--- src/rtl/mdio_pkg.sv ---
// mdio_pkg: shared constants and state encoding for the Clause-22 MDIO master.
//   ST / OP_*   : frame start and opcode fields
//   ADDR_W      : PHY / register address width
//   DATA_W      : management data width
//   HDR_LEN     : ST + OP + PHYAD + REGAD bit count
//   mdio_state_e: frame sequencer states
package mdio_pkg;

   localparam logic [1:0] ST    = 2'b01;
   localparam logic [1:0] OP_WR = 2'b01;
   localparam logic [1:0] OP_RD = 2'b10;

   localparam int ADDR_W  = 5;
   localparam int DATA_W  = 16;
   localparam int HDR_LEN = 14;
   localparam int TA_LEN  = 2;

   typedef enum logic [2:0] {
      S_IDLE,
      S_PRE,
      S_HDR,
      S_TA,
      S_DATA,
      S_DONE
   } mdio_state_e;

endpackage

--- src/rtl/mdio_master_if.sv ---
// mdio_master_if: command / response bundle between the PHY-init sequencer and
// the MDIO master.
//   master modport : command source (sequencer) side
//   slave  modport : mdio_master side
//   cmd_*          : single read/write command, valid/ready handshake
//   rsp_*          : one-cycle response pulse with read data and TA error flag
//   busy           : frame in progress
interface mdio_master_if;
   import mdio_pkg::*;

   logic              cmd_valid;
   logic              cmd_ready;
   logic              cmd_rd;
   logic [ADDR_W-1:0] cmd_phy_addr;
   logic [ADDR_W-1:0] cmd_reg_addr;
   logic [DATA_W-1:0] cmd_wdata;
   logic              rsp_valid;
   logic [DATA_W-1:0] rsp_rdata;
   logic              rsp_err;
   logic              busy;

   modport master (
      output cmd_valid, cmd_rd, cmd_phy_addr, cmd_reg_addr, cmd_wdata,
      input  cmd_ready, rsp_valid, rsp_rdata, rsp_err, busy
   );

   modport slave (
      input  cmd_valid, cmd_rd, cmd_phy_addr, cmd_reg_addr, cmd_wdata,
      output cmd_ready, rsp_valid, rsp_rdata, rsp_err, busy
   );

endinterface

--- src/rtl/mdio_clk_gen.sv ---
// mdio_clk_gen: MDC generator. Each MDC period is CLK_DIV sys_clk cycles low
// followed by CLK_DIV cycles high, starting low when enabled.
//   sys_clk, sys_rst : clock, async active-high reset
//   en               : run enable; while low MDC is parked at 0
//   mdc              : registered management clock
//   rise_stb         : high in the cycle whose closing edge drives mdc 0->1
//   fall_stb         : high in the cycle whose closing edge drives mdc 1->0
module mdio_clk_gen #(
   parameter int CLK_DIV = 10
) (
   input  logic sys_clk,
   input  logic sys_rst,
   input  logic en,
   output logic mdc,
   output logic rise_stb,
   output logic fall_stb
);

   localparam int            CW       = $clog2(CLK_DIV + 1);
   localparam logic [CW-1:0] CNT_LAST = CW'(CLK_DIV - 1);

   logic [CW-1:0] cnt;
   logic          wrap;

   assign wrap     = en && (cnt == CNT_LAST);
   assign rise_stb = wrap && !mdc;
   assign fall_stb = wrap && mdc;

   always_ff @(posedge sys_clk or posedge sys_rst) begin
      if (sys_rst) begin
         cnt <= '0;
         mdc <= 1'b0;
      end else if (!en) begin
         cnt <= '0;
         mdc <= 1'b0;
      end else if (wrap) begin
         cnt <= '0;
         mdc <= ~mdc;
      end else begin
         cnt <= cnt + 1'b1;
      end
   end

endmodule

--- src/rtl/mdio_master.sv ---
// mdio_master: Clause-22 MDIO management master. Accepts one read or write
// command, serialises PRE_LEN preamble bits plus the 32-bit frame on MDC/MDIO
// and returns a response for every command.
//   sys_clk, sys_rst : clock, async active-high reset
//   bus (slave)      : cmd_* handshake, rsp_* pulse, busy
//   mdc              : management clock (0 while idle)
//   mdio_o, mdio_oe  : pad output data / output enable
//   mdio_i           : pad input, sampled on MDC rising
module mdio_master
   import mdio_pkg::*;
#(
   parameter int CLK_DIV = 10,
   parameter int PRE_LEN = 32
) (
   input  logic         sys_clk,
   input  logic         sys_rst,
   mdio_master_if.slave bus,
   output logic         mdc,
   output logic         mdio_o,
   output logic         mdio_oe,
   input  logic         mdio_i
);

   // Bit counter holds "bits left in this phase minus one".
   localparam logic [5:0] PRE_LAST  = (PRE_LEN > 0) ? 6'(PRE_LEN - 1) : 6'd0;
   localparam logic [5:0] HDR_LAST  = 6'(HDR_LEN - 1);
   localparam logic [5:0] TA_LAST   = 6'(TA_LEN - 1);
   localparam logic [5:0] DATA_LAST = 6'(DATA_W - 1);

   mdio_state_e       state, state_nx;
   logic              accept;
   logic              rise_stb, fall_stb;
   logic              phase_end;
   logic [5:0]        bit_cnt, cnt_reload;
   logic              rd_q, rd_eff;
   logic [31:0]       frame, sh;
   logic [DATA_W-1:0] rx_sh;
   logic              ta_err;
   logic              ready_d, busy_d, rsp_valid_d, oe_d, o_d;

   assign accept    = bus.cmd_valid && bus.cmd_ready;
   assign phase_end = fall_stb && (bit_cnt == 6'd0);

   // Post-preamble frame. For reads, TA and DATA are filled with ones so the
   // output parks high while the line is released.
   assign frame = bus.cmd_rd
      ? {ST, OP_RD, bus.cmd_phy_addr, bus.cmd_reg_addr, 18'h3FFFF}
      : {ST, OP_WR, bus.cmd_phy_addr, bus.cmd_reg_addr, 2'b10, bus.cmd_wdata};

   mdio_clk_gen #(.CLK_DIV(CLK_DIV)) u_clk_gen (
      .sys_clk  (sys_clk),
      .sys_rst  (sys_rst),
      .en       (bus.busy),
      .mdc      (mdc),
      .rise_stb (rise_stb),
      .fall_stb (fall_stb)
   );

   // State register
   always_ff @(posedge sys_clk or posedge sys_rst) begin
      if (sys_rst) state <= S_IDLE;
      else         state <= state_nx;
   end

   // Next state: phases advance only on the MDC falling strobe
   always_comb begin
      state_nx = state;
      case (state)
         S_IDLE: if (accept)    state_nx = (PRE_LEN > 0) ? S_PRE : S_HDR;
         S_PRE:  if (phase_end) state_nx = S_HDR;
         S_HDR:  if (phase_end) state_nx = S_TA;
         S_TA:   if (phase_end) state_nx = S_DATA;
         S_DATA: if (phase_end) state_nx = S_DONE;
         S_DONE:                state_nx = S_IDLE;
         default:               state_nx = S_IDLE;
      endcase
   end

   // Outputs: next values of the registered outputs, decoded from state_nx so
   // pad changes line up with bit starts (accept edge or MDC fall).
   always_comb begin
      ready_d     = (state_nx == S_IDLE);
      busy_d      = (state_nx == S_PRE) || (state_nx == S_HDR) ||
                    (state_nx == S_TA)  || (state_nx == S_DATA);
      rsp_valid_d = (state == S_DONE);
      rd_eff      = accept ? bus.cmd_rd : rd_q;
      oe_d        = busy_d && !(rd_eff && ((state_nx == S_TA) || (state_nx == S_DATA)));
      o_d         = mdio_o;
      if (!busy_d)                o_d = 1'b1;
      else if (state_nx == S_PRE) o_d = 1'b1;
      else if (accept)            o_d = frame[31];
      else if (fall_stb)          o_d = (state == S_PRE) ? sh[31] : sh[30];

      case (state_nx)
         S_PRE:   cnt_reload = PRE_LAST;
         S_HDR:   cnt_reload = HDR_LAST;
         S_TA:    cnt_reload = TA_LAST;
         S_DATA:  cnt_reload = DATA_LAST;
         default: cnt_reload = 6'd0;
      endcase
   end

   // Datapath and registered outputs
   always_ff @(posedge sys_clk or posedge sys_rst) begin
      if (sys_rst) begin
         bus.cmd_ready <= 1'b1;
         bus.busy      <= 1'b0;
         bus.rsp_valid <= 1'b0;
         bus.rsp_rdata <= '0;
         bus.rsp_err   <= 1'b0;
         mdio_o        <= 1'b1;
         mdio_oe       <= 1'b0;
         rd_q          <= 1'b0;
         sh            <= '0;
         rx_sh         <= '0;
         ta_err        <= 1'b0;
         bit_cnt       <= '0;
      end else begin
         bus.cmd_ready <= ready_d;
         bus.busy      <= busy_d;
         bus.rsp_valid <= rsp_valid_d;
         mdio_o        <= o_d;
         mdio_oe       <= oe_d;

         if (accept) begin
            rd_q    <= bus.cmd_rd;
            sh      <= frame;
            bit_cnt <= cnt_reload;
            rx_sh   <= '0;
            ta_err  <= 1'b0;
         end else if (fall_stb) begin
            // Preamble bits are implicit; the frame shifter starts after them
            if (state != S_PRE) sh <= {sh[30:0], 1'b1};
            bit_cnt <= phase_end ? cnt_reload : bit_cnt - 1'b1;
         end

         if (rise_stb && rd_q) begin
            if ((state == S_TA) && (bit_cnt == 6'd0)) ta_err <= mdio_i;
            if (state == S_DATA) rx_sh <= {rx_sh[DATA_W-2:0], mdio_i};
         end

         if (state == S_DONE) begin
            bus.rsp_rdata <= rd_q ? rx_sh : '0;
            bus.rsp_err   <= rd_q && ta_err;
         end
      end
   end

endmodule
--- src/flat_wrapper.sv ---
// flat-port wrapper written by rule: the top's interface ports become plain ports
module mdio_master_flat import mdio_pkg::*;
#(
   parameter int CLK_DIV = 10,
   parameter int PRE_LEN = 32
)
  (sys_clk, sys_rst, mdc, mdio_o, mdio_oe, mdio_i, bus_cmd_valid, bus_cmd_rd, bus_cmd_phy_addr, bus_cmd_reg_addr, bus_cmd_wdata, bus_cmd_ready, bus_rsp_valid, bus_rsp_rdata, bus_rsp_err, bus_busy);
  mdio_master_if bus_i ();
  input  logic sys_clk;
  input  logic sys_rst;
  output logic mdc;
  output logic mdio_o;
  output logic mdio_oe;
  input  logic mdio_i;
  input wire logic [$bits(bus_i.cmd_valid)-1:0] bus_cmd_valid;
  input wire logic [$bits(bus_i.cmd_rd)-1:0] bus_cmd_rd;
  input wire logic [$bits(bus_i.cmd_phy_addr)-1:0] bus_cmd_phy_addr;
  input wire logic [$bits(bus_i.cmd_reg_addr)-1:0] bus_cmd_reg_addr;
  input wire logic [$bits(bus_i.cmd_wdata)-1:0] bus_cmd_wdata;
  output wire logic [$bits(bus_i.cmd_ready)-1:0] bus_cmd_ready;
  output wire logic [$bits(bus_i.rsp_valid)-1:0] bus_rsp_valid;
  output wire logic [$bits(bus_i.rsp_rdata)-1:0] bus_rsp_rdata;
  output wire logic [$bits(bus_i.rsp_err)-1:0] bus_rsp_err;
  output wire logic [$bits(bus_i.busy)-1:0] bus_busy;
  assign bus_i.cmd_valid = bus_cmd_valid;
  assign bus_i.cmd_rd = bus_cmd_rd;
  assign bus_i.cmd_phy_addr = bus_cmd_phy_addr;
  assign bus_i.cmd_reg_addr = bus_cmd_reg_addr;
  assign bus_i.cmd_wdata = bus_cmd_wdata;
  assign bus_cmd_ready = bus_i.cmd_ready;
  assign bus_rsp_valid = bus_i.rsp_valid;
  assign bus_rsp_rdata = bus_i.rsp_rdata;
  assign bus_rsp_err = bus_i.rsp_err;
  assign bus_busy = bus_i.busy;
  mdio_master #(.CLK_DIV(CLK_DIV), .PRE_LEN(PRE_LEN)) u_core (.sys_clk(sys_clk), .sys_rst(sys_rst), .bus(bus_i), .mdc(mdc), .mdio_o(mdio_o), .mdio_oe(mdio_oe), .mdio_i(mdio_i));
endmodule
--- config.mk ---
export PLATFORM = ihp-sg13g2
export DESIGN_NAME = mdio_master_flat
export DESIGN_NICKNAME = d
export VERILOG_FILES = /design/src/rtl/mdio_pkg.sv /design/src/rtl/mdio_master_if.sv /design/src/rtl/mdio_clk_gen.sv /design/src/rtl/mdio_master.sv /design/src/flat_wrapper.sv
export SDC_FILE = /design/constraint.sdc
export NUM_CORES = 1
export LEC_CHECK = 0
export ABC_AREA = 1
export BUFFER_PORTS_ARGS = -buffer_cell sg13g2_buf_1
export CAP_MARGIN = 20
export CORE_MARGIN = 20
export CORE_UTILIZATION = 57
export DETAILED_ROUTE_END_ITERATION = 10
export PLACE_DENSITY_LB_ADDON = 0.15
export SETUP_SLACK_MARGIN = 0.02
export SLEW_MARGIN = 30
export SYNTH_ARGS = -nofsm -noshare
export SYNTH_HDL_FRONTEND = slang
export SYNTH_SLANG_ARGS = --single-unit
--- constraint.sdc ---
create_clock -name sys_clk -period 1.9 [get_ports sys_clk]
set_input_delay 0 -clock sys_clk [delete_from_list [all_inputs] [get_ports sys_clk]]
set_output_delay 0 -clock sys_clk [all_outputs]
set_load 0.05 [all_outputs]
## Word level (Yosys, flattened, before mapping)

Index checks and enable logic that the tools add are counted.

| cells by class | value |
|---|---|
| $add $sub $neg | 2 |
| equal/unequal tests | 13 |
| multiplexer cells | 31 |
| bitwise gates (word level) | 1 |
| reductions and logical operators | 22 |

Operators with widths:

| cell | number |
|---|---|
| 2-to-1 mux 32 bit | 3 |
| 2-to-1 mux 16 bit | 4 |
| 2-to-1 mux 30 bit | 1 |
| case mux 5 bit (4 select lines) | 1 |
| 2-to-1 mux 6 bit | 3 |
| 2-to-1 mux 3 bit | 5 |
| case mux 3 bit (5 select lines) | 1 |
| == test 3 x 2 -> 1 bit, second input constant | 4 |
| 2-to-1 mux 1 bit | 11 |
| logical AND 1 bit | 10 |
| == test 3 bit, second input constant | 3 |
| 2-to-1 mux 4 bit | 2 |
| == test 3 x 1 -> 1 bit, second input constant | 2 |
| zero test 3 bit | 2 |
| zero test 6 bit | 1 |
| subtractor 6 x 1 -> 6 bit, second input constant | 1 |
| adder 4 x 1 -> 4 bit, second input constant | 1 |
| == test 4 bit, second input constant | 1 |
| logical OR 1 bit | 4 |
| inequality test 4 x 2 -> 1 bit, second input constant | 1 |
| nonzero test 2 bit | 2 |
| inequality test 3 x 1 -> 1 bit, second input constant | 1 |
| zero test 1 bit | 2 |
| inequality test 2 bit, second input constant | 1 |
| 2 further kinds | 2 |

| storage, ports and cells | value |
|---|---|
| register bits after elaboration | 86 |
| input bits | 31 |
| output and inout bits | 23 |

## Depth between registers and ports, before layout

Gate-level depths: netlist of the first run.

| depth | value |
|---|---|
| depth after elaboration | 11 |
| depth in mapped cells | 17 |
| gate-level depth less buffers | 17 |

## By module

Synthesis of the first run repeated with hierarchy kept, for this count alone.

| unflattened totals | value |
|---|---|
| cell total of the unflattened synthesis | 466 |
| area, all modules | 7296.8 um^2 |

By module, submodules not included:

| module | times used | cells each | area each (um^2) | seq. area each (um^2) |
|---|---|---|---|---|
| mdio_master | 1 | 436 | 6845.1 | 3968.1 |
| mdio_clk_gen | 1 | 30 | 451.8 | 244.9 |

## Worst setup path after synthesis of the first run

OpenSTA, ideal clock, no wires.

| path | value |
|---|---|
| path kind | register to register |
| start point | reg, netlist name u_core.bus.busy |
| end point | reg u_core.bit_cnt[0] |
| library setup time | 127 ps |
| data arrival time | 1336 ps |
| required time | 1773 ps |
| slack | 437 ps |
| cell stages (with the launch flop) | 14 |
| buffers on the path | 0 |
| cells stage by stage | dfrbpq_1 nand3_1 nor2_2 nand2_2 inv_4 nand3_1 nand2_2 nand2_2 inv_2 nand3_1 and2_1 nand2_2 nor2_2 o21ai_1 |

| on the way | value |
|---|---|
| longest elaborated chain between the ends | 10 |
| elaborated cells on any way between the ends | 17 |
| classes of those cells | 4 x eq/ne; 9 x mux; 4 x reduce/logical |

RTL lines:

| item | RTL line | source |
|---|---|---|
| logical AND 1 bit * | mdio_clk_gen.sv:25 | `assign wrap = en && (cnt == CNT_LAST);` |
| logical AND 1 bit * | mdio_clk_gen.sv:27 | `assign fall_stb = wrap && mdc;` |
| logical AND 1 bit * | mdio_master.sv:42 | `assign phase_end = fall_stb && (bit_cnt == 6'd0);` |
| 2-to-1 mux 3 bit (on tied branches) | n/a |  |
| case mux 3 bit (5 select lines) * | mdio_master.sv:68 | `case (state)` |
| via u_core.state_nx[1] | mdio_master.sv:30 | `mdio_state_e state, state_nx;` |
| == test 3 bit (tied with other cells) | mdio_master.sv:94 | `case (state_nx)` |
| case mux 5 bit (4 select lines) * | mdio_master.sv:94 |  |
| 2-to-1 mux 6 bit | mdio_master.sv:134 | `bit_cnt <= phase_end ? cnt_reload : bit_cnt - 1'b1;` |
| 2-to-1 mux 6 bit | mdio_master.sv:131 | `end else if (fall_stb) begin` |
| 2-to-1 mux 6 bit * | mdio_master.sv:125 | `if (accept) begin` |
| end signal: assignment | mdio_master.sv:128 | `bit_cnt <= cnt_reload;` |
| end signal: assignment | mdio_master.sv:134 |  |
| end: declaration | mdio_master.sv:34 | `logic [5:0] bit_cnt, cnt_reload;` |

The timed path passes the listed nets; every way through them passes the cells marked *. The select of a mux whose other input is x is not followed.
A chain may end at the register's enable or synchronous reset.

## Final worst setup path of the first run

| path | value |
|---|---|
| start point | reg, netlist name u_core.bus.busy |
| end point | reg u_core.sh[10] |

| on the way | value |
|---|---|
| longest elaborated chain between the ends | 4 |

RTL lines:

| item | RTL line | source |
|---|---|---|
| logical AND 1 bit | mdio_clk_gen.sv:25 |  |
| logical AND 1 bit | mdio_clk_gen.sv:27 |  |
| nonzero test 2 bit (no source line) | n/a |  |
| AND reduction 2 bit (no source line) | n/a |  |
| end signal: assignment | mdio_master.sv:127 | `sh <= frame;` |
| end signal: assignment | mdio_master.sv:133 | `if (state != S_PRE) sh <= {sh[30:0], 1'b1};` |
| end: declaration | mdio_master.sv:36 | `logic [31:0] frame, sh;` |

Every way passes these cells.

==> impl_results.md, run 1 <==
- Min-Delay Path Class: in -> reg
- Pins Over Slew Limit: 0
- Reg2reg end: u_core.sh[10]
- # Taps: 0
- Wire per inst: 19.7 µm
- ANT cells: 0
- Via count: about 3400
- FF+latch count, synth: 86
- Setup crit start: u_core.bus.busy
- Final setup margin: between 0.2 and 0.3 ns
- Number of cells on the worst hold path: 3
- Skew final: 0.00581 ns
- CP Launch Type: flop
- Cts bufs inserted: 17
- Setup slack, reg-to-reg: between 0.2 and 0.3 ns
- DRT Pass-1 Iters: 4
- Crit end category: flop
- CTS tree: done
- Post-synth top flop: dfrbpq_1
- Synth Warn #: 1
- Failing checks: max-fanout violations
- Unrepaired setup endpoints after global routing: no
- Maximum VDD drop: 6630 µV
- Setup_tns: 0 ns
- Final setup viols: 0
- Seq/Total Area, Yosys: 0.577
- CP Data Required Time: 2.10 ns
- Vias per cell: 5.61
- Area Growth Syn to Fin: 20.7%
- Worst r2r src: u_core.bus.busy
- Max_slew headroom: 0.819
- Largest area contributor in the netlist: dfrbpq_1
- Die area: ~23000 µm²
- Commonest non-fill, non-tap cells in the layout: 104 x inv_1, 96 x buf_1, 86 x dfrbpq_1, 82 x o21ai_1, 53 x nand2_1
- GRT Total Usage: 0.0729
- Routability congestion estimate: 0.501
- Io pins: 54
- Maxcap violations: 0
- Least-Margin Pin Slew: 0.454 ns
- Root Driver: buf_4
- Later-pin clock latency in the skew report: 0.34 ns
- CP top delay family: simple AND/OR/NAND/NOR gates
- Crit-path most repeated cell: nand2_2
- Avg Cell Area, Syn: 15.6 µm²
- Remaining Overflow, GRT: 0
- CP Cell Sequence: nand3_1, nor2_2, nand2_2, inv_4, nor2_1, inv_1, nand2_2, inv_2, buf_2, buf_1, nand2_1, o21ai_1
- R2R depth: 12
- DRT antenna net count: 0
- Number of DRC markers in iteration 0: 171
- Slowest cell delay on critical path: 0.21 ns
- CP max FO: 7
- Final net count: 628
- Syn Nets: 500
- Setup Crit Path Kind: reg -> reg
- Starting density of the core: 0.591
- Clock transition at the registers of the reported paths: 0.03 ns
- Post-layout min period: roughly 1.6 ns
- Synth area leaders: dfrbpq_1 58%, o21ai_1 10%, inv_1 7.0%, nand3_1 5.8%, nand2_1 5.4%
- Share of layout cells above drive strength 1: 0.0612
- Max Freq: slightly above 600 MHz
- Largest buffer count on any clock path: 2
- Drt drc: 0
- Number of distinct library cells after synthesis: 28
- CTS sink cnt: 86
- First-pass GRT wire length: 19.9 mm
- Worst setup path end: u_core.sh[10]
- Syn Inst Count: approximately 470
- Post-synth top area share: 0.577
- Worst slack, placed: 0.223 ns
- PortBufs: 53
- Row count: 29
- Commonest non-fill, non-tap cell in the layout: inv_1
- Leakage: 274 nW
- PD cells: 582 nW/µm²
- Post-DP HPWL: 8.63 mm
- Fin. Hold Viols: 0
- Fillcell total: 579
- Largest net degree at the start of global routing: 17
- Final Cycle Share: 0.850
- Core area: 12400 µm²
- Total Wirelength: 11.9 mm
- Worst Path Buf+Inv: 5
- Die Ht: 153 µm
- Mapped Area: 7310 µm²
- CP max stage cell: dfrbpq_1
- Initial antenna violation count: 0
- Status: complete, but fails checks
- Crit path depth: 12
- Vias in the first global route: 3449
- CTS H-tree lvls: 4
- Die width: 153 µm
- CP Data Arrival Time: 1.82 ns
- Max-fanout violation count: 1
==> synth_stat cells (2+ instances only) <==
master	instances
inv_1	94
dfrbpq_1	86
o21ai_1	82
nand2_1	54
nand3_1	47
a22oi_1	18
buf_1	16
nor2_1	14
nand2b_1	10
a21oi_1	8
nand2_2	6
buf_2	5
nor3_1	5
inv_2	3
nor2_2	3
xnor2_1	3
a21o_1	2
and2_1	2
nand4_1	2
==> how the worst min path moves through the flow <==
stage	startpoint	end
3_5_place_dp	bus_cmd_wdata[0]	u_core.sh[0]
6_report	bus_cmd_valid	u_core.bit_cnt[5]
3_3_place_gp	bus_cmd_wdata[0]	u_core.sh[0]
2_1_floorplan	bus_cmd_valid	u_core.bit_cnt[5]
5_1_grt	bus_cmd_valid	u_core.bit_cnt[5]
4_1_cts	bus_cmd_valid	u_core.bit_cnt[5]
==> kinds of logic (layout without fill, tap and decap cells) <==
kind of cell	after synthesis	after routing	share of synthesized area
xor+xnor	3	3	0.00596
buf+inv	120	256	0.0986
simple gates	148	148	0.172
mux	1	1	0.00248
flops	86	86	0.577
compound gates	111	111	0.144
==> flip-flops by register name, indices dropped and copies added, names as in the netlist, 3 cells and up <==
name / cells
u_core.bit_cnt: 6
u_core.bus.rsp_rdata: 16
u_core.sh: 32
u_core.state: 3
u_core.rx_sh: 16
u_core.u_clk_gen.cnt: 4
==> per-stage QoR <==
step | hold WS (ns) | cells | total power, W | utilization | area, µm²
after CTS | 0.207 | 605 | 0.00515 | 0.713 | 8820
after detailed placement | 0.195 | 547 | 0.00400 | 0.636 | 7860
after global placement | 0.186 | 547 | 0.00397 | 0.636 | 7860
after floorplan | 0.0855 | 469 | 0.00381 | - | 7310
final | 0.219 | 605 | 0.00513 | 0.713 | 8820
after global routing | 0.199 | 605 | 0.00538 | 0.713 | 8820
==> per-layer routing <==
layer | routed length (µm) | global-route usage | part of all wire | vias up
Metal5 | 0 | 0 | 0 | -
Metal4 | 315 | 0 | 0.026 | 0
Metal3 | 5000 | 0.110 | 0.42 | 59
Metal2 | 6610 | 0.192 | 0.55 | 1495
Metal1 | - | - | - | 1842
==> area by class of cell <==
| class | instances | area [µm²] | share of cell area |
|---|---|---|---|
| multi-input cells | 263 | 2380 | 0.269 |
| flip-flops and latches | 86 | 4210 | 0.478 |
| inverters | 98 | 544 | 0.0617 |
| repair buffers | 131 | 1240 | 0.141 |
| clock buffers | 17 | 392 | 0.0444 |
| clock inverters | 10 | 54.4 | 0.00617 |
==> timing repair <==
item	4_1_cts	5_1_grt
endpoints found under the hold margin	34	0
setup buffers	0	0
resized for setup	0	1
hold buffers	31	0
setup endpoints to repair	0	8
==> tightest hold or removal path, cell delays in order <==
cell,delay (ns)
dlygate4sd3_1,0.34
buf_1,0.09
a221oi_1,0.08
==> where the power goes <==
part,switching [W],total [W],internal (W)
clock network,0.000450,0.00110,0.000650
registers,0.000137,0.00320,0.00306
logic,0.000465,0.000836,0.000371
Note: power is estimated with default switching activity, not from simulation.
==> run 2, diff against run 1 <==
CORE_MARGIN = 22   (was 20)
CORE_UTILIZATION = 52   (was 57)
clock period = 1.4 ns   (was 1.9 ns; I/O delays follow)
==> run 2 against run 1 <==
  * The run ends with max-fanout violations, negative setup slack unresolved
  * Critical path depth is the same
  * Worst setup slack got worse by 0.40 ns
  * First-iteration DRC count increased by 13%
  * Final cell count increased by 7.6%
  * Clock skew fell by 0.0017 ns
  * Maximum frequency increased by 6.9%
  * Sequential power grew 36%
  * Global-route usage is 0.39 points lower
  * Clock-buffer cell count unchanged
  * Combinational power rose by 59%
  * Critical path type unchanged
  * Largest power group unchanged
==> impl_results.md, run 2 (synthesis results as in run 1) <==
- Status: complete, but fails checks (unchanged)
- Failing checks: max-fanout violations, negative setup slack (was max-fanout violations)
- Initial antenna violation count: 0 (unchanged)
- Biggest register: u_core.sh (unchanged)
- Core area: 13800 µm² (was 12400 µm²)
- Cts bufs inserted: 17 (unchanged)
- Max Freq: 661 MHz (was 619 MHz)
- Fin. Hold Viols: 0 (unchanged)
- Largest regs: u_core.sh x32, u_core.bus.rsp_rdata x16, u_core.rx_sh x16 (unchanged)
- Skew final: 0.00412 ns (was 0.00581 ns)
- CTS sink cnt: 86 (unchanged)
- PD cells: 780 nW/µm² (was 582 nW/µm²)
- Crit-path most repeated cell: nand3_1 (was nand2_2)
- CP Launch Type: flop (unchanged)
- Total Wirelength: 13.1 mm (was 11.9 mm)
- Die area: 26400 µm² (was 23500 µm²)
- CP max stage cell: dfrbpq_2 (was dfrbpq_1)
- Die Ht: 163 µm (was 153 µm)
- Vias in the first global route: 3482 (was 3449)
- Unrepaired setup endpoints after global routing: yes (was no)
- Wire per inst: 20.1 µm (was 19.7 µm)
- Commonest non-fill, non-tap cells in the layout: 140 x buf_1, 103 x inv_1, 82 x o21ai_1, 81 x dfrbpq_1, 50 x nand2_1 (was 104 x inv_1, 96 x buf_1, 86 x dfrbpq_1, 82 x o21ai_1, 53 x nand2_1)
- GRT Total Usage: 0.0689 (was 0.0729)
- Drt drc: 0 (unchanged)
- CP Data Required Time: 1.62 ns (was 2.10 ns)
- Row count: 31 (was 29)
- Clock transition at the registers of the reported paths: 0.04 ns (was 0.03 ns)
- Final setup viols: 7 (was 0)
- Maxcap violations: 0 (unchanged)
- Final Cycle Share: 1.08 (was 0.850)
- Maximum VDD drop: 9460 µV (was 6630 µV)
- Io pins: 54 (unchanged)
- Gr busiest metal: Metal2 (unchanged)
- Setup Crit Path Kind: reg -> reg (unchanged)
- DRT Pass-1 Iters: 4 (unchanged)
- Placed instance count: 561 (was 547)
- Max_slew headroom: 0.899 (was 0.819)
- Non-Filler Instances: 651 (was 605)
- Min-Delay Path Class: in -> reg (unchanged)
- Crit end category: flop (unchanged)
- Root Driver: buf_4 (unchanged)
- Remaining Overflow, GRT: 0 (unchanged)
- Setup slack, reg-to-reg: -0.11 ns (was 0.28 ns)
- GRT Metal3 Usage: 0.0979 (was 0.110)
- Routability congestion estimate: 0.508 (was 0.501)
- DRT antenna net count: 0 (unchanged)
- Max reg flops: 32 (unchanged)
- ANT cells: 0 (unchanged)
- Final net count: 674 (was 628)
- CP top delay family: simple AND/OR/NAND/NOR gates (unchanged)
- Worst Path Buf+Inv: 3 (was 5)
- Largest net degree at the start of global routing: 17 (unchanged)
- CP Cell Sequence: buf_1, nor3_2, nand3_1, nor2_1, a21oi_1, inv_1, nand3_1, buf_2, nand3_1, and2_1, nand2_1, nand2_1 (was nand3_1, nor2_2, nand2_2, inv_4, nor2_1, inv_1, nand2_2, inv_2, buf_2, buf_1, nand2_1, o21ai_1)
- Area Growth Syn to Fin: 26.0% (was 20.7%)
- CP Data Arrival Time: 1.73 ns (was 1.82 ns)
- Post-layout min period: 1.51 ns (was 1.62 ns)
- Vias per cell: 5.48 (was 5.61)
- PortBufs: 53 (unchanged)
- Largest buffer count on any clock path: 2 (unchanged)
- CTS H-tree lvls: 4 (unchanged)
- Worst slack, placed: -0.0175 ns (was 0.223 ns)
- Via count: 3568 (was 3396)
- Share of layout cells above drive strength 1: 0.0814 (was 0.0612)
- Post-DP HPWL: 9.17 mm (was 8.63 mm)
- Fillcell total: 680 (was 579)
- Max-fanout violation count: 1 (unchanged)
- Later-pin clock latency in the skew report: 0.34 ns (about the same)
- CTS tree: done (unchanged)
- Pins Over Slew Limit: 0 (unchanged)
- GR Layer Usage Metal4: 0 (unchanged)
- Least-Margin Pin Slew: 0.253 ns (was 0.454 ns)
- Starting density of the core: 0.528 (was 0.591)
- Commonest non-fill, non-tap cell in the layout: buf_1 (was inv_1)
- Final setup margin: -0.112 ns (was 0.284 ns)
- Post-layout util: 0.665 (was 0.713)
- Die width: 163 µm (was 153 µm)
- GR Util Metal2: 0.189 (was 0.192)
- Number of DRC markers in iteration 0: 194 (was 171)
- # Taps: 0 (unchanged)
- Leakage: 346 nW (was 274 nW)
- Slowest cell delay on critical path: 0.19 ns (was 0.21 ns)
- CP max FO: 3 (was 7)
- First-pass GRT wire length: 21.0 mm (was 19.9 mm)
## run 2: cell types whose count changed in the layout (fill, tap and decap cells not counted), moves of 2 or more
| cell | delta |
|---|---|
| buf_1 | +44 |
| buf_2 | +2 |
| dfrbpq_1 | -5 |
| nand2_1 | -3 |
| dfrbpq_2 | +5 |
| nor3_2 | +2 |
| nand2_2 | +3 |
| nor3_1 | -2 |
## run 2: layout make-up
type,count,area [µm²],share of cell area
clock buffers,17,392,0.0426
clock inverters,10,54.4,0.00591
inverters,98,546,0.0593
multi-input cells,263,2410,0.262
flip-flops and latches,86,4220,0.459
repair buffers,177,1580,0.172
## run 2: worst register-to-register path: cells and delay by family (launching register included)
kind / cells / stage delay, ns
AO/OA/AOI/OAI: 1 / 0.14
buffers and inverters: 3 / 0.25
flip-flops: 1 / 0.19
AND/OR/NAND/NOR: 8 / 0.80
## run 2: metrics by stage
| step | instance area, µm² | hold WS (ns) | setup TNS, ns | power, W |
|---|---|---|---|---|
| floorplan | 7310 | 0.0855 | 0 | 0.00516 |
| detailed placement | 7970 | 0.188 | -0.0175 | 0.00546 |
| finish | 9210 | 0.223 | -0.563 | 0.00718 |
| global placement | 7970 | 0.178 | 0 | 0.00541 |
| CTS | 9040 | 0.206 | 0 | 0.00711 |
| global route | 9210 | 0.210 | -1.06 | 0.00750 |
## run 2: final timing paths
check | startpoint | end | cells after the start
max | u_core.bit_cnt[1] | u_core.bit_cnt[3] | 12
min | bus_cmd_valid | u_core.bit_cnt[5] | 3
max reg2reg | u_core.bit_cnt[1] | u_core.bit_cnt[3] | 12
min reg2reg | u_core.sh[23] | u_core.sh[23] | 2
max in group asynchronous | sys_rst | u_core.bit_cnt[2] | 5
min in group asynchronous | sys_rst | u_core.rx_sh[7] | 3
## run 2: layer usage
| layer | vias to the layer above | routed length (µm) |
|---|---|---|
| Metal4 | 0 | 353 |
| Metal5 | - | 0 |
| Metal1 | 1942 | - |
| Metal2 | 1559 | 7490 |
| Metal3 | 67 | 5220 |
## run 2: power breakdown
part	internal [W]	switching (W)	total, W
registers	0.00416	0.000181	0.00434
logic	0.000611	0.000724	0.00133
clock network	0.000883	0.000618	0.00150
total	0.00566	0.00152	0.00718
## run 2: repair_timing
item,4_1_cts,5_1_grt
gates resized for setup,8,11
setup buffers,15,18
setup endpoints to repair,4,19
gates cloned,0,0
endpoints found under the hold margin,35,0
pin swaps,3,12
hold buffers,30,0
==> run 3, diff against run 2 <==
SETUP_SLACK_MARGIN = 0.05   (was 0.02)
==> run 3 against run 2 <==
  * The run still ends with max-fanout violations, negative setup slack unresolved
  * Global-route usage hardly changed
  * Clock-buffer cell count stayed put
  * Hold slack worse by 0.14 ns
  * Final cell count is 0.31% lower
  * Critical path type unchanged
  * Largest cell class unchanged
  * Largest power group unchanged
  * Highest routed layer unchanged
==> impl_results.md, run 3 (synthesis results as in run 1) <==
- Final net count: 672 (was 674)
- ANT cells: 0 (unchanged)
- PD cells: 775 nW/µm² (was 780 nW/µm²)
- Io pins: 54 (unchanged)
- Later-pin clock latency in the skew report: 0.33 ns (was 0.34 ns)
- CP max stage cell: dfrbpq_2 (unchanged)
- Row count: 31 (unchanged)
- Routability congestion estimate: 0.505 (was 0.508)
- Leakage: 345 nW (was 346 nW)
- Via count: 3528 (was 3568)
- GRT Total Usage: 0.0688 (was 0.0689)
- CP max FO: 5 (was 3)
- Vias per cell: 5.44 (was 5.48)
- Max-fanout violation count: 1 (unchanged)
- Remaining Overflow, GRT: 0 (unchanged)
- # Taps: 0 (unchanged)
- First-pass GRT wire length: 21.3 mm (was 21.0 mm)
- Cts bufs inserted: 17 (unchanged)
- Final instance area: 9220 µm² (was 9210 µm²)
- Max_slew headroom: 0.902 (was 0.899)
- Final setup margin: -0.0216 ns (was -0.112 ns)
- Share of layout cells above drive strength 1: 0.0924 (was 0.0814)
- DRT Pass-1 Iters: 4 (unchanged)
- Pins Over Slew Limit: 0 (unchanged)
- Slowest cell delay on critical path: 0.20 ns (was 0.19 ns)
- Commonest non-fill, non-tap cell in the layout: buf_1 (unchanged)
- Setup_tns: -0.0616 ns (was -0.563 ns)
- Largest regs: u_core.sh x32, u_core.bus.rsp_rdata x16, u_core.rx_sh x16 (unchanged)
- Starting density of the core: 0.528 (unchanged)
- CTS H-tree lvls: 4 (unchanged)
- Drt drc: 0 (unchanged)
- CP Data Arrival Time: 1.64 ns (was 1.73 ns)
- Initial antenna violation count: 0 (unchanged)
- Post-DP HPWL: 9.24 mm (was 9.17 mm)
- Total Wirelength: 12.9 mm (was 13.1 mm)
- Status: complete, but fails checks (unchanged)
- Crit-path most repeated cell: nand3_1 (unchanged)
- Final setup viols: 3 (was 7)
- CP top delay family: simple AND/OR/NAND/NOR gates (unchanged)
- Wire per inst: 19.9 µm (was 20.1 µm)
- GR Layer Usage Metal4: 0.00139 (was 0)
- Final Cycle Share: 1.02 (was 1.08)
- Commonest non-fill, non-tap cells in the layout: 136 x buf_1, 101 x inv_1, 82 x o21ai_1, 81 x dfrbpq_1, 49 x nand2_1 (was 140 x buf_1, 103 x inv_1, 82 x o21ai_1, 81 x dfrbpq_1, 50 x nand2_1)
- Biggest register: u_core.sh (unchanged)
- DRT antenna net count: 0 (unchanged)
- Area Growth Syn to Fin: 26.1% (was 26.0%)
- Largest buffer count on any clock path: 2 (unchanged)
- CP Cell Sequence: nor2_2, nand3_1, nor3_2, nand3_1, buf_1, nand2_2, nand3_1, buf_2, nand3_1, nand2_1, nand2_2, nand2_1, nand2_1 (was buf_1, nor3_2, nand3_1, nor2_1, a21oi_1, inv_1, nand3_1, buf_2, nand3_1, and2_1, nand2_1, nand2_1)
- Vias in the first global route: 3615 (was 3482)
- CTS sink cnt: 86 (unchanged)
- Largest net degree at the start of global routing: 17 (unchanged)
- Setup Crit Path Kind: reg -> reg (unchanged)
- CP Launch Type: flop (unchanged)
- Number of DRC markers in iteration 0: 123 (was 194)
- Least-Margin Pin Slew: 0.246 ns (was 0.253 ns)
- Worst slack, placed: -0.00351 ns (was -0.0175 ns)
- Unrepaired setup endpoints after global routing: yes (unchanged)
- GR Util Metal2: 0.181 (was 0.189)
- CTS tree: done (unchanged)
- Maximum VDD drop: 8260 µV (was 9460 µV)
- Maxcap violations: 0 (unchanged)
- Gr busiest metal: Metal2 (unchanged)
- Die Ht: 163 µm (unchanged)
- Worst Path Buf+Inv: 2 (was 3)
- Min-Delay Path Class: in -> async (was in -> reg)
- Post-layout min period: 1.42 ns (was 1.51 ns)
- Die area: 26400 µm² (unchanged)
- Non-Filler Instances: 649 (was 651)
- Fin. Hold Viols: 0 (unchanged)
- Skew final: 0.00437 ns (was 0.00412 ns)
- Max reg flops: 32 (unchanged)
- GRT Metal3 Usage: 0.102 (was 0.0979)
- Core area: 13800 µm² (unchanged)
- Failing checks: max-fanout violations, negative setup slack (unchanged)
- Placed Area: 8000 µm² (was 7970 µm²)
- Crit end category: flop (unchanged)
- Clock transition at the registers of the reported paths: 0.04 ns (about the same)
- Placed instance count: 566 (was 561)
- PortBufs: 53 (unchanged)
- Die width: 163 µm (unchanged)
- Max Freq: 703 MHz (was 661 MHz)
- CP Data Required Time: 1.62 ns (about the same)
- Root Driver: buf_4 (unchanged)
- Fillcell total: 694 (was 680)
run 3: worst paths after layout:
| path | start | end | slack, ns | cells after the start |
|---|---|---|---|---|
| worst max-delay path | u_core.bit_cnt[1] | u_core.bit_cnt[3] | -0.02 | 13 |
| worst min-delay path | sys_rst | u_core.sh[19] | 0.08 | 3 |
| worst max register to register | u_core.bit_cnt[1] | u_core.bit_cnt[3] | -0.02 | 13 |
| worst min register to register | u_core.sh[18] | u_core.sh[18] | 0.29 | 2 |
| max in group asynchronous | sys_rst | u_core.u_clk_gen.cnt[2] | 0.94 | 4 |
| min in group sys_clk | bus_cmd_valid | u_core.bit_cnt[5] | 0.21 | 3 |
run 3: stage by stage:
step	utilization	power, W	hold slack, ns
2_1_floorplan	-	0.00516	0.0855
3_3_place_gp	0.578	0.00541	0.179
3_5_place_dp	0.578	0.00545	0.183
4_1_cts	0.655	0.00710	0.0676
5_1_grt	0.666	0.00747	0.0811
6_report	0.666	0.00714	0.0786
run 3: final cells by class:
| cell class | count | area [µm²] | area share |
|---|---|---|---|
| sequential | 86 | 4220 | 0.458 |
| multi-input combinational | 263 | 2410 | 0.262 |
| timing repair buffer | 175 | 1580 | 0.172 |
| inverter | 98 | 553 | 0.0600 |
| clock buffer | 17 | 392 | 0.0425 |
| clock inverter | 10 | 54.4 | 0.00591 |
run 3: routing by layer:
layer	up-vias	wire, µm
Metal1	1931	-
Metal2	1520	7330
Metal3	77	5290
Metal4	0	321
Metal5	-	0
run 3: tightest hold or removal path: stages:
cell and delay (ns):
buf_1 0.06, inv_2 0.05, buf_1 0.16
run 3: timing repair:
action	4_1_cts	5_1_grt
pin swaps	13	9
hold endpoints to repair	32	0
resized for setup	7	25
setup endpoints to repair	6	33
setup buffers	18	14
hold buffers	29	0
run 3: where the power goes:
group	internal (W)	total (W)	switching, W
Sequential	0.00416	0.00435	0.000183
Combinational	0.000587	0.00129	0.000702
Clock	0.000882	0.00151	0.000623
Total	0.00563	0.00714	0.00151
